[src/rtl/jk_excitation_driver_if.sv]
// Bus between the JK excitation driver, its controller and the external JK bank.
// Covers the target handshake, bank feedback/drive and status; clk/rst stay plain ports.
interface jk_excitation_driver_if #(
    parameter int WIDTH = 8
);
    logic             tgt_valid;
    logic             tgt_ready;
    logic [WIDTH-1:0] tgt_data;
    logic [WIDTH-1:0] q_fb;
    logic [WIDTH-1:0] j_out;
    logic [WIDTH-1:0] k_out;
    logic             busy;
    logic             done;
    logic             err;
    logic [2:0]       retry_cnt;

    // Controller and bank side: offers targets and reports bank Q.
    modport master (
        output tgt_valid, tgt_data, q_fb,
        input  tgt_ready, j_out, k_out, busy, done, err, retry_cnt
    );

    // Driver side.
    modport slave (
        input  tgt_valid, tgt_data, q_fb,
        output tgt_ready, j_out, k_out, busy, done, err, retry_cnt
    );
endinterface

[src/rtl/jk_excitation_driver.sv]
// Drives J/K of an external JK bank so that it reaches a requested target, verifying and retrying.
// Optional macro JK_DRIVER_ERR_CNT_EN adds a saturating err_cnt[7:0] output.
module jk_excitation_driver #(
    parameter int WIDTH     = 8,
    parameter int DC_MODE   = 0,
    parameter int MAX_RETRY = 3
) (
    input  logic                 clk,
    input  logic                 rst,
    jk_excitation_driver_if.slave bus
`ifdef JK_DRIVER_ERR_CNT_EN
    ,
    output logic [7:0]           err_cnt
`endif
);
    typedef enum logic [1:0] {IDLE, DRIVE, CHECK} state_t;

    localparam logic [2:0] MAX_RETRY_C = 3'(MAX_RETRY);

    state_t           state_q, state_d;
    logic [WIDTH-1:0] tgt_q, tgt_d;
    logic [WIDTH-1:0] j_q, j_d;
    logic [WIDTH-1:0] k_q, k_d;
    logic             done_q, done_d;
    logic             err_q, err_d;
    logic [2:0]       retry_q, retry_d;

    logic [WIDTH-1:0] drive_tgt;
    logic [WIDTH-1:0] exc_j;
    logic [WIDTH-1:0] exc_k;

    // The first drive uses the word being accepted; retries reuse the latched target.
    assign drive_tgt = (state_q == IDLE) ? bus.tgt_data : tgt_q;

    for (genvar gi = 0; gi < WIDTH; gi++) begin : g_exc
        if (DC_MODE == 1) begin : g_setreset
            assign exc_j[gi] = drive_tgt[gi];
            assign exc_k[gi] = ~drive_tgt[gi];
        end else begin : g_minimal
            assign exc_j[gi] = ~bus.q_fb[gi] & drive_tgt[gi];
            assign exc_k[gi] = bus.q_fb[gi] & ~drive_tgt[gi];
        end
    end

    always_comb begin
        state_d = state_q;
        tgt_d   = tgt_q;
        j_d     = '0;
        k_d     = '0;
        done_d  = 1'b0;
        err_d   = 1'b0;
        retry_d = retry_q;
        unique case (state_q)
            IDLE: begin
                if (bus.tgt_valid) begin
                    tgt_d   = bus.tgt_data;
                    retry_d = 3'd0;
                    j_d     = exc_j;
                    k_d     = exc_k;
                    state_d = DRIVE;
                end
            end
            DRIVE: begin
                state_d = CHECK;
            end
            CHECK: begin
                if (bus.q_fb == tgt_q) begin
                    done_d  = 1'b1;
                    state_d = IDLE;
                end else if (retry_q < MAX_RETRY_C) begin
                    retry_d = retry_q + 3'd1;
                    j_d     = exc_j;
                    k_d     = exc_k;
                    state_d = DRIVE;
                end else begin
                    err_d   = 1'b1;
                    state_d = IDLE;
                end
            end
            default: begin
                state_d = IDLE;
            end
        endcase
    end

    always_ff @(posedge clk or posedge rst) begin
        if (rst) begin
            state_q <= IDLE;
            tgt_q   <= '0;
            j_q     <= '0;
            k_q     <= '0;
            done_q  <= 1'b0;
            err_q   <= 1'b0;
            retry_q <= 3'd0;
        end else begin
            state_q <= state_d;
            tgt_q   <= tgt_d;
            j_q     <= j_d;
            k_q     <= k_d;
            done_q  <= done_d;
            err_q   <= err_d;
            retry_q <= retry_d;
        end
    end

    assign bus.tgt_ready = (state_q == IDLE);
    assign bus.busy      = (state_q != IDLE);
    assign bus.j_out     = j_q;
    assign bus.k_out     = k_q;
    assign bus.done      = done_q;
    assign bus.err       = err_q;
    assign bus.retry_cnt = retry_q;

`ifdef JK_DRIVER_ERR_CNT_EN
    logic [7:0] err_cnt_q;

    always_ff @(posedge clk or posedge rst) begin
        if (rst) begin
            err_cnt_q <= 8'd0;
        end else if (err_d && (err_cnt_q != 8'hFF)) begin
            err_cnt_q <= err_cnt_q + 8'd1;
        end
    end

    assign err_cnt = err_cnt_q;
`endif
endmodule

[src/flat_wrapper.sv]
// flat-port wrapper written by rule: the top's interface ports become plain ports
module jk_excitation_driver_flat 
#(
    parameter int WIDTH     = 8,
    parameter int DC_MODE   = 0,
    parameter int MAX_RETRY = 3
)
  (clk, rst, bus_tgt_valid, bus_tgt_data, bus_q_fb, bus_tgt_ready, bus_j_out, bus_k_out, bus_busy, bus_done, bus_err, bus_retry_cnt);
  jk_excitation_driver_if #(.WIDTH(WIDTH)) bus_i ();
  input  logic clk;
  input  logic rst;
  input wire logic [$bits(bus_i.tgt_valid)-1:0] bus_tgt_valid;
  input wire logic [$bits(bus_i.tgt_data)-1:0] bus_tgt_data;
  input wire logic [$bits(bus_i.q_fb)-1:0] bus_q_fb;
  output wire logic [$bits(bus_i.tgt_ready)-1:0] bus_tgt_ready;
  output wire logic [$bits(bus_i.j_out)-1:0] bus_j_out;
  output wire logic [$bits(bus_i.k_out)-1:0] bus_k_out;
  output wire logic [$bits(bus_i.busy)-1:0] bus_busy;
  output wire logic [$bits(bus_i.done)-1:0] bus_done;
  output wire logic [$bits(bus_i.err)-1:0] bus_err;
  output wire logic [$bits(bus_i.retry_cnt)-1:0] bus_retry_cnt;
  assign bus_i.tgt_valid = bus_tgt_valid;
  assign bus_i.tgt_data = bus_tgt_data;
  assign bus_i.q_fb = bus_q_fb;
  assign bus_tgt_ready = bus_i.tgt_ready;
  assign bus_j_out = bus_i.j_out;
  assign bus_k_out = bus_i.k_out;
  assign bus_busy = bus_i.busy;
  assign bus_done = bus_i.done;
  assign bus_err = bus_i.err;
  assign bus_retry_cnt = bus_i.retry_cnt;
  jk_excitation_driver #(.WIDTH(WIDTH), .DC_MODE(DC_MODE), .MAX_RETRY(MAX_RETRY)) u_core (.clk(clk), .rst(rst), .bus(bus_i));
endmodule
[config.mk]
export PLATFORM = ihp-sg13g2
export DESIGN_NAME = jk_excitation_driver_flat
export DESIGN_NICKNAME = d
export VERILOG_FILES = /design/src/rtl/jk_excitation_driver_if.sv /design/src/rtl/jk_excitation_driver.sv /design/src/flat_wrapper.sv
export SDC_FILE = /design/constraint.sdc
export NUM_CORES = 1
export LEC_CHECK = 0
export BUFFER_PORTS_ARGS = -buffer_cell sg13g2_buf_1
export CAP_MARGIN = 20
export CORE_UTILIZATION = 53
export CTS_BUF_LIST = sg13g2_buf_4 sg13g2_buf_8
export CTS_CLUSTER_DIAMETER = 100
export DETAILED_ROUTE_END_ITERATION = 6
export PLACE_DENSITY = 0.82
export SLEW_MARGIN = 5
export SYNTH_ARGS = -nofsm -noshare
export SYNTH_HDL_FRONTEND = slang
export SYNTH_SLANG_ARGS = --single-unit
[constraint.sdc]
create_clock -name clk -period 1.5 [get_ports clk]
set_clock_uncertainty 0.2 [all_clocks]
set_input_delay 0.15 -clock clk [delete_from_list [all_inputs] [get_ports clk]]
set_output_delay 0.15 -clock clk [all_outputs]
set_load 0.05 [all_outputs]
==> load_flow_metrics.sql, run 1 <==
INSERT INTO impl_metrics (metric_group, metric, value, unit) VALUES
('outcome', 'outcome', 'finished, final reports clean', ''),
('power_and_ir_drop', 'power_density', '960', 'nW/um^2'),
('worst_setup_path', 'worstSetupStartpointType', 'input port', ''),
('clock_network', 'cts-htree-levels', '3', ''),
('worst_setup_path', 'setup.reg_to_reg.worst_slack', '0.19', 'ns'),
('die', 'die_y', '104', 'um'),
('power_and_ir_drop', 'vdd_drop_max', '0.0116', 'V'),
('global_route', 'maximum_number_of_pins_on_one_net_before_global_route_repair', '9', ''),
('synthesis', 'syn_area', '2520', 'sq um'),
('route', 'drtIter0Drc', '116', ''),
('finish', 'fin_util', '73.5', '%'),
('worst_setup_path', 'crit_buf_inv', '3', ''),
('synthesis', 'ys_dominant_reg_cell', 'dfrbpq_1', ''),
('worst_setup_path', 'timing.setup.critical_path_class', 'input port to flip-flop', ''),
('sta', 'number_of_max_fanout_violations_in_the_final_report', '0', ''),
('worst_setup_path', 'critical_path_depth', '7', ''),
('route', 'via_count', '1131', ''),
('global_route', 'number_of_antenna_violations_at_the_first_check_in_global_routing', '0', ''),
('sta', 'tns', '0', 'ns'),
('synthesis', 'synth_largest_area_cell', 'dfrbpq_1', ''),
('sta', 'fin_worst_hold_slack', '0.0267', 'ns'),
('die', 'core_region_area', '4410', 'sq um'),
('die', 'taps', '0', ''),
('route', 'firstDrtPassIters', '4', ''),
('synthesis', 'synth.most_common_cell', 'dfrbpq_1', ''),
('synthesis', 'number_of_register_bits_inferred_by_synthesis', '31', ''),
('finish', 'final_layout_size_suffix_gt1_share', '13.0', '%'),
('finish', 'nNetsFinal', '213', ''),
('placed_design', 'placement.io_buffers', '41', ''),
('sta', 'worst_slack', '0.103', 'ns'),
('hold_path', 'hold-path-endpoint', 'u_core.bus.retry_cnt[0]', ''),
('route', 'routed_wl', '4.84', 'mm'),
('sta', 'timing.fmax', '716', 'MHz'),
('clock_network', 'clock_path_buffers', '2', ''),
('hold_path', 'min-delay-start', 'bus_tgt_valid', ''),
('sta', 'worst_slew_pin_slew', '0.231', 'ns'),
('synthesis', 'post-synth-top-area-fraction', '60.2', '%'),
('hold_path', 'holdCritPathClass', 'input port to flip-flop', ''),
('worst_setup_path', 'worst_ep_arrival_time', '1.28', 'ns'),
('global_route', 'first_global_vias', '1195', ''),
('sta', 'finalMaxSlewViolations', '0', ''),
('route', 'wire_per_inst', '25.1', 'um'),
('die', 'die_w', '104', 'um'),
('die', 'fp.dieArea', '10800', 'sq um'),
('clock_network', 'cts_tree', 'built', ''),
('sta', 'hold_violations', '0', ''),
('synthesis', 'number_of_distinct_library_cells_after_synthesis', '22', ''),
('power_and_ir_drop', 'leakagePower', '0.0962', 'uW'),
('synthesis', 'synth_area_leaders', 'dfrbpq_1 60%, mux2_1 5.8%, nand2_1 5.5%, a21oi_2 4.6%, a221oi_1 4.6%', ''),
('synthesis', 'avgSynthCellArea', '21.7', 'sq um'),
('worst_setup_path', 'critPathRequiredTime', '1.39', 'ns'),
('hold_path', 'worst_hold_path.num_cells', '3', ''),
('finish', 'antenna_cells_inserted', '0', ''),
('global_route', 'globalRouteOverflowTotal', '0', ''),
('route', 'residual_antenna_violating_net_count_after_detailed_routing', '0', ''),
('clock_network', 'clk_pin_slew', '0.04', 'ns'),
('synthesis', 'synth_sequential_area_ratio', '60.2', '%'),
('clock_network', 'clkSinkCount', '31', ''),
('placed_design', 'detailed_place_hpwl', '3.50', 'mm'),
('synthesis', 'synth_cells', '116', ''),
('worst_setup_path', 'timing.critical_path.max_delay_family', 'buffers and inverters', ''),
('worst_setup_path', 'endpoint_kind', 'flip-flop', ''),
('worst_setup_path', 'worstRegToRegCells', '6', ''),
('worst_setup_path', 'cp_slowest_stage_delay', '0.39', 'ns'),
('synthesis', 'synthesis.nets', '135', ''),
('die', 'initial_core_util', '57.2', '%'),
('synthesis', 'synth_top_cells_by_count', '31 x dfrbpq_1, 19 x nand2_1', ''),
('sta', 'fin_crit_sh', '93.2', '%'),
('sta', 'finalCriticalPeriod', '1.40', 'ns'),
('global_route', 'grtUsageTotal', '6.81', '%'),
('route', 'detail_route.vias_per_cell', '5.86', '');
power by group:
group          switching, uW  internal (uW)
Combinational            714            402
Clock                    185            221
Sequential              95.5           1500
tightest hold or removal path, cell delays in order:
cell and delay [ns]:
buf_1 0.06, a21oi_1 0.07, mux2_2 0.13
routing by layer:
layer | GRT usage [%] | up-vias | wire length (um)
Metal3 | 8.78 | 35 | 1840
Metal5 | 0 | - | 0
Metal2 | 19.7 | 507 | 2860
Metal4 | 0.180 | 0 | 140
Metal1 | - | 589 | -
how the worst max path moves through the flow:
| stage | startpoint | endpoint |
|---|---|---|
| floorplan | u_core.state_q[1] | u_core.tgt_q[7] |
| global placement | bus_q_fb[1] | u_core.bus.j_out[5] |
| detailed placement | bus_q_fb[1] | u_core.bus.j_out[6] |
| CTS | bus_q_fb[4] | u_core.bus.j_out[6] |
| global route | bus_q_fb[4] | u_core.bus.j_out[5] |
| finish | bus_q_fb[4] | u_core.bus.j_out[5] |
cell type report:
cell class              count  area [sq um]
flip-flops and latches     31          1520
fillers                   198          1170
multi-input cells          75           862
repair buffers             74           709
clock buffers               9           131
inverters                   3          16.3
clock inverters             1          5.44
placed cells by master (no fill, tap or decap), types with 2 or more instances in the layout:
cell	count
mux2_1	8
a221oi_1	8
nor2b_1	2
a21oi_2	8
and2_1	2
nand3_1	8
buf_4	9
dfrbpq_1	31
buf_1	51
a21oi_1	2
dlygate4sd3_1	16
inv_1	4
xnor2_1	8
o21ai_1	3
nand2_1	19
buf_2	6
nand4_1	2
flip-flops by register name (all words and copies together), names as in the netlist:
signal,count
u_core.bus.k_out,8
u_core.bus.err,1
u_core.bus.done,1
u_core.tgt_q,8
u_core.bus.retry_cnt,3
u_core.bus.j_out,8
u_core.state_q,2
stage by stage:
stage | cells | power [uW] | cell area [sq um]
after floorplan | 116 | 2460 | 2520
after global placement | 168 | 2610 | 2830
after detailed placement | 168 | 2650 | 2830
after CTS | 194 | 3080 | 3230
after global routing | 193 | 3270 | 3240
final | 193 | 3110 | 3240
logic make-up (layout without fill, tap and decap cells):
logic type / Yosys count / count (layout) / share of synthesized area [%]
simple gates: 37 / 37 / 12.0
flops: 31 / 31 / 60.2
compound gates: 21 / 21 / 11.0
buf+inv: 10 / 87 / 5.61
mux: 9 / 9 / 6.55
xor+xnor: 8 / 8 / 4.60
timing repair:
item | 4_1_cts | 5_1_grt
hold endpoints to repair | 24 | 0
hold buffers | 16 | 0
setup endpoints to repair | 0 | 18
resized for setup | 0 | 6
Note: power is estimated with default switching activity, not from simulation.
==> run 2: changes to the inputs <==
--- a/config.mk
+++ b/config.mk
@@ -7,12 +7,12 @@
 export LEC_CHECK = 0
 export BUFFER_PORTS_ARGS = -buffer_cell sg13g2_buf_1
 export CAP_MARGIN = 20
+export CORE_MARGIN = 24
 export CORE_UTILIZATION = 53
 export CTS_BUF_LIST = sg13g2_buf_4 sg13g2_buf_8
 export CTS_CLUSTER_DIAMETER = 100
 export DETAILED_ROUTE_END_ITERATION = 6
 export PLACE_DENSITY = 0.82
-export SLEW_MARGIN = 5
 export SYNTH_ARGS = -nofsm -noshare
 export SYNTH_HDL_FRONTEND = slang
 export SYNTH_SLANG_ARGS = --single-unit
==> constraint.sdc (replaced) <==
create_clock -name clk -period 1.3 [get_ports clk]
set_clock_uncertainty 0.2 [all_clocks]
set_input_delay 0.13 -clock clk [delete_from_list [all_inputs] [get_ports clk]]
set_output_delay 0.13 -clock clk [all_outputs]
set_load 0.05 [all_outputs]
==> run 2 against run 1 <==
The flow now finishes with violations (negative setup slack). Critical path depth is the same. Via count rose by 5.5%. Global-route usage shrank 0.93 points. Sequential share of layout area fell by 1.6 points. Routed wire length grew 12%. Die area increased by 27%. Flip-flop and latch count unchanged. Final cell count is 6.2% higher. Setup slack lost 0.12 ns. First-iteration DRC count fell by 24%. Critical path type is now flip-flop to flip-flop. Critical endpoint is now u_core.bus.j_out[7]. Largest cell class unchanged.
==> load_flow_metrics.sql, run 2 (synthesis results as in run 1) <==
INSERT INTO impl_metrics (metric_group, metric, value, unit) VALUES
('sta', 'fin_crit_sh', '101', '%'),
('die', 'fp.dieArea', '13700', 'sq um'),
('route', 'routed_wl', '5.42', 'mm'),
('finish', 'most-common-layout-cells', '57 x buf_1, 27 x dfrbpq_1, 19 x nand2_1', ''),
('die', 'boundaryPins', '42', ''),
('outcome', 'failing_checks', 'negative setup slack', ''),
('global_route', 'grt_first_pass_wirelength', '8.73', 'mm'),
('hold_path', 'hold-path-endpoint', 'u_core.bus.retry_cnt[0]', ''),
('clock_network', 'cts_tree', 'built', ''),
('route', 'drt-metal2-wl', '3.07', 'mm'),
('clock_network', 'clock_path_buffers', '2', ''),
('worst_setup_path', 'endpoint_kind', 'flip-flop', ''),
('hold_path', 'worst_hold_path.num_cells', '3', ''),
('hold_path', 'min-delay-start', 'bus_tgt_valid', ''),
('die', 'placement_rows', '17', ''),
('worst_setup_path', 'rr_startpoint', 'u_core.tgt_q[5]', ''),
('worst_setup_path', 'cp_common_cell', 'buf_2', ''),
('global_route', 'number_of_antenna_violations_at_the_first_check_in_global_routing', '0', ''),
('global_route', 'globalRouteOverflowTotal', '0', ''),
('power_and_ir_drop', 'leakagePower', '0.0894', 'uW'),
('sta', 'timing.final.setup_violations', '2', ''),
('route', 'metal3_wirelength', '2.08', 'mm'),
('clock_network', 'cts-htree-levels', '3', ''),
('power_and_ir_drop', 'power_density', '1110', 'nW/um^2'),
('die', 'die_y', '117', 'um'),
('finish', 'final_common_cell', 'buf_1', ''),
('clock_network', 'clkSinkCount', '31', ''),
('global_route', 'grtUsageTotal', '5.88', '%'),
('power_and_ir_drop', 'power.clock.fraction', '12.5', '%'),
('power_and_ir_drop', 'power.net_switching', '1190', 'uW'),
('finish', 'finalNonFillerCells', '205', ''),
('clock_network', 'clk-insertion-delay-late', '0.22', 'ns'),
('sta', 'number_of_max_fanout_violations_in_the_final_report', '0', ''),
('sta', 'fin_worst_hold_slack', '0.0150', 'ns'),
('sta', 'max-slew-margin-rel', '90.4', '%'),
('sta', 'rsz_0062_raised_after_global_routing', 'true', ''),
('placed_design', 'dpl.cell_count', '172', ''),
('placed_design', 'gpl.final_weighted_congestion', '0.534', ''),
('worst_setup_path', 'timing.critical_path.max_delay_family', 'buffers and inverters', ''),
('finish', 'fin_area', '3370', 'sq um'),
('route', 'drtIter0Drc', '88', ''),
('outcome', 'outcome', 'complete, but fails checks', ''),
('power_and_ir_drop', 'p_sw_share', '31.9', '%'),
('finish', 'nNetsFinal', '225', ''),
('worst_setup_path', 'timing.setup.critical_path_class', 'flip-flop to flip-flop', ''),
('power_and_ir_drop', 'vdd_drop_max', '0.00739', 'V'),
('sta', 'finalMaxSlewViolations', '0', ''),
('power_and_ir_drop', 'combPwrFrac', '38.1', '%'),
('die', 'die_w', '117', 'um'),
('sta', 'worst_slew_pin_slew', '0.241', 'ns'),
('finish', 'final_layout_size_suffix_gt1_share', '17.6', '%'),
('route', 'wire_per_inst', '26.5', 'um'),
('finish', 'area_growth_syn_to_layout', '33.8', '%'),
('die', 'core_region_area', '4410', 'sq um'),
('power_and_ir_drop', 'cell_internal_pwr', '2550', 'uW'),
('power_and_ir_drop', 'power.share.sequential', '49.4', '%'),
('sta', 'worst_slack', '-0.0155', 'ns'),
('sta', 'timing.fmax', '760', 'MHz'),
('placed_design', 'detailed_place_hpwl', '4.06', 'mm'),
('route', 'detail_route.vias_per_cell', '5.82', ''),
('worst_setup_path', 'list_of_cells_traversed_by_the_critical_path', 'xnor2_1 > nand4_1 > buf_2 > o21ai_1 > buf_2 > buf_8 > a221oi_1', ''),
('placed_design', 'placement.io_buffers', '41', ''),
('route', 'firstDrtPassIters', '4', ''),
('hold_path', 'holdCritPathClass', 'input port to flip-flop', ''),
('global_route', 'first_global_vias', '1243', ''),
('finish', 'nFillCells', '179', ''),
('clock_network', 'cts-buffers-inserted', '9', ''),
('die', 'taps', '0', ''),
('route', 'metal4RoutedLength', '270', 'um'),
('finish', 'antenna_cells_inserted', '0', ''),
('flow_run', 'timing.max_cap.violations', '0', ''),
('global_route', 'maximum_number_of_pins_on_one_net_before_global_route_repair', '9', ''),
('worst_setup_path', 'worstReg2RegEnd', 'u_core.bus.j_out[7]', ''),
('worst_setup_path', 'crit_buf_inv', '3', ''),
('clock_network', 'clk_pin_slew', '0.04', 'ns'),
('worst_setup_path', 'cp_max_fanout', '8', ''),
('sta', 'hold_violations', '0', ''),
('route', 'residual_antenna_violating_net_count_after_detailed_routing', '0', ''),
('worst_setup_path', 'cp_slowest_cell', 'dfrbpq_2', ''),
('sta', 'finalCriticalPeriod', '1.32', 'ns'),
('placed_design', 'dpl_cell_area', '2890', 'sq um'),
('worst_setup_path', 'cp_slowest_stage_delay', '0.19', 'ns'),
('route', 'via_count', '1193', ''),
('worst_setup_path', 'worstSetupStartpointType', 'flip-flop', ''),
('worst_setup_path', 'critPathRequiredTime', '1.18', 'ns'),
('route', 'route.detailed.drc', '0', ''),
('worst_setup_path', 'worst_ep_arrival_time', '1.19', 'ns'),
('worst_setup_path', 'worstRegToRegCells', '7', ''),
('worst_setup_path', 'setup.reg_to_reg.worst_slack', '-0.02', 'ns'),
('clock_network', 'clk_root_buffer_cell', 'buf_4', ''),
('die', 'initial_core_util', '57.2', '%');
run 2: cell count changes in the layout (fill, tap and decap cells not counted), moves of 4 or more:
cell      previous run  this run
dfrbpq_2             0         4
buf_1               51        57
buf_2                6        10
dfrbpq_1            31        27
run 2: cell type report:
cell class	instances	area (sq um)	share of cell area, %
clock inverters	1	5.44	0.161
flip-flops and latches	31	1530	45.2
repair buffers	86	827	24.5
multi-input cells	75	869	25.8
inverters	3	16.3	0.484
clock buffers	9	131	3.87
run 2: how the worst max path moves through the flow:
stage	from	endpoint	depth (start not counted)
after floorplan	u_core.state_q[1]	u_core.tgt_q[7]	7
after global placement	bus_q_fb[1]	u_core.bus.j_out[5]	6
after detailed placement	bus_q_fb[1]	u_core.bus.j_out[6]	6
after CTS	u_core.tgt_q[6]	u_core.bus.j_out[7]	6
after global routing	u_core.tgt_q[1]	u_core.bus.j_out[7]	7
final	u_core.tgt_q[5]	u_core.bus.j_out[7]	7
run 2: per-layer routing:
metal | up-vias | GRT usage (%) | part of all wire (%)
Metal2 | 543 | 16.4 | 57
Metal1 | 611 | - | -
Metal4 | 0 | 0.474 | 5.0
Metal3 | 39 | 7.74 | 38
Metal5 | - | 0 | 0
run 2: worst reg2reg max path, stage by stage, from the launching register on:
cell	delay, ns
dfrbpq_2	0.19
xnor2_1	0.10
nand4_1	0.13
buf_2	0.11
o21ai_1	0.12
buf_2	0.14
buf_8	0.10
a221oi_1	0.08
run 2: repair_timing:
item                       CTS  global route
hold endpoints to repair    24             0
pin swaps                    2            10
setup buffers                5             5
resized for setup            6             6
hold buffers                16             0
setup endpoints to repair    9            23
run 2: power by group through the flow:
stage | Clock, uW | Sequential (uW) | Combinational, uW
2_1_floorplan | 0 | 2090 | 754
3_3_place_gp | 0 | 1840 | 1260
3_5_place_dp | 0 | 1850 | 1300
4_1_cts | 476 | 1840 | 1370
5_1_grt | 518 | 1870 | 1550
6_report | 468 | 1850 | 1420
run 2: stage by stage:
| step | total power (uW) | TNS [ns] | worst slack, ns | util, % |
|---|---|---|---|---|
| after global placement | 3100 | -0.0527 | -0.0162 | 65.6 |
| after detailed placement | 3150 | -0.517 | -0.0783 | 65.6 |
| after CTS | 3690 | 0 | 0.00259 | 75.8 |
| after floorplan | 2840 | 0 | 0.0528 | - |
| final | 3740 | -0.0176 | -0.0155 | 76.5 |
| after global routing | 3940 | -1.52 | -0.137 | 76.5 |
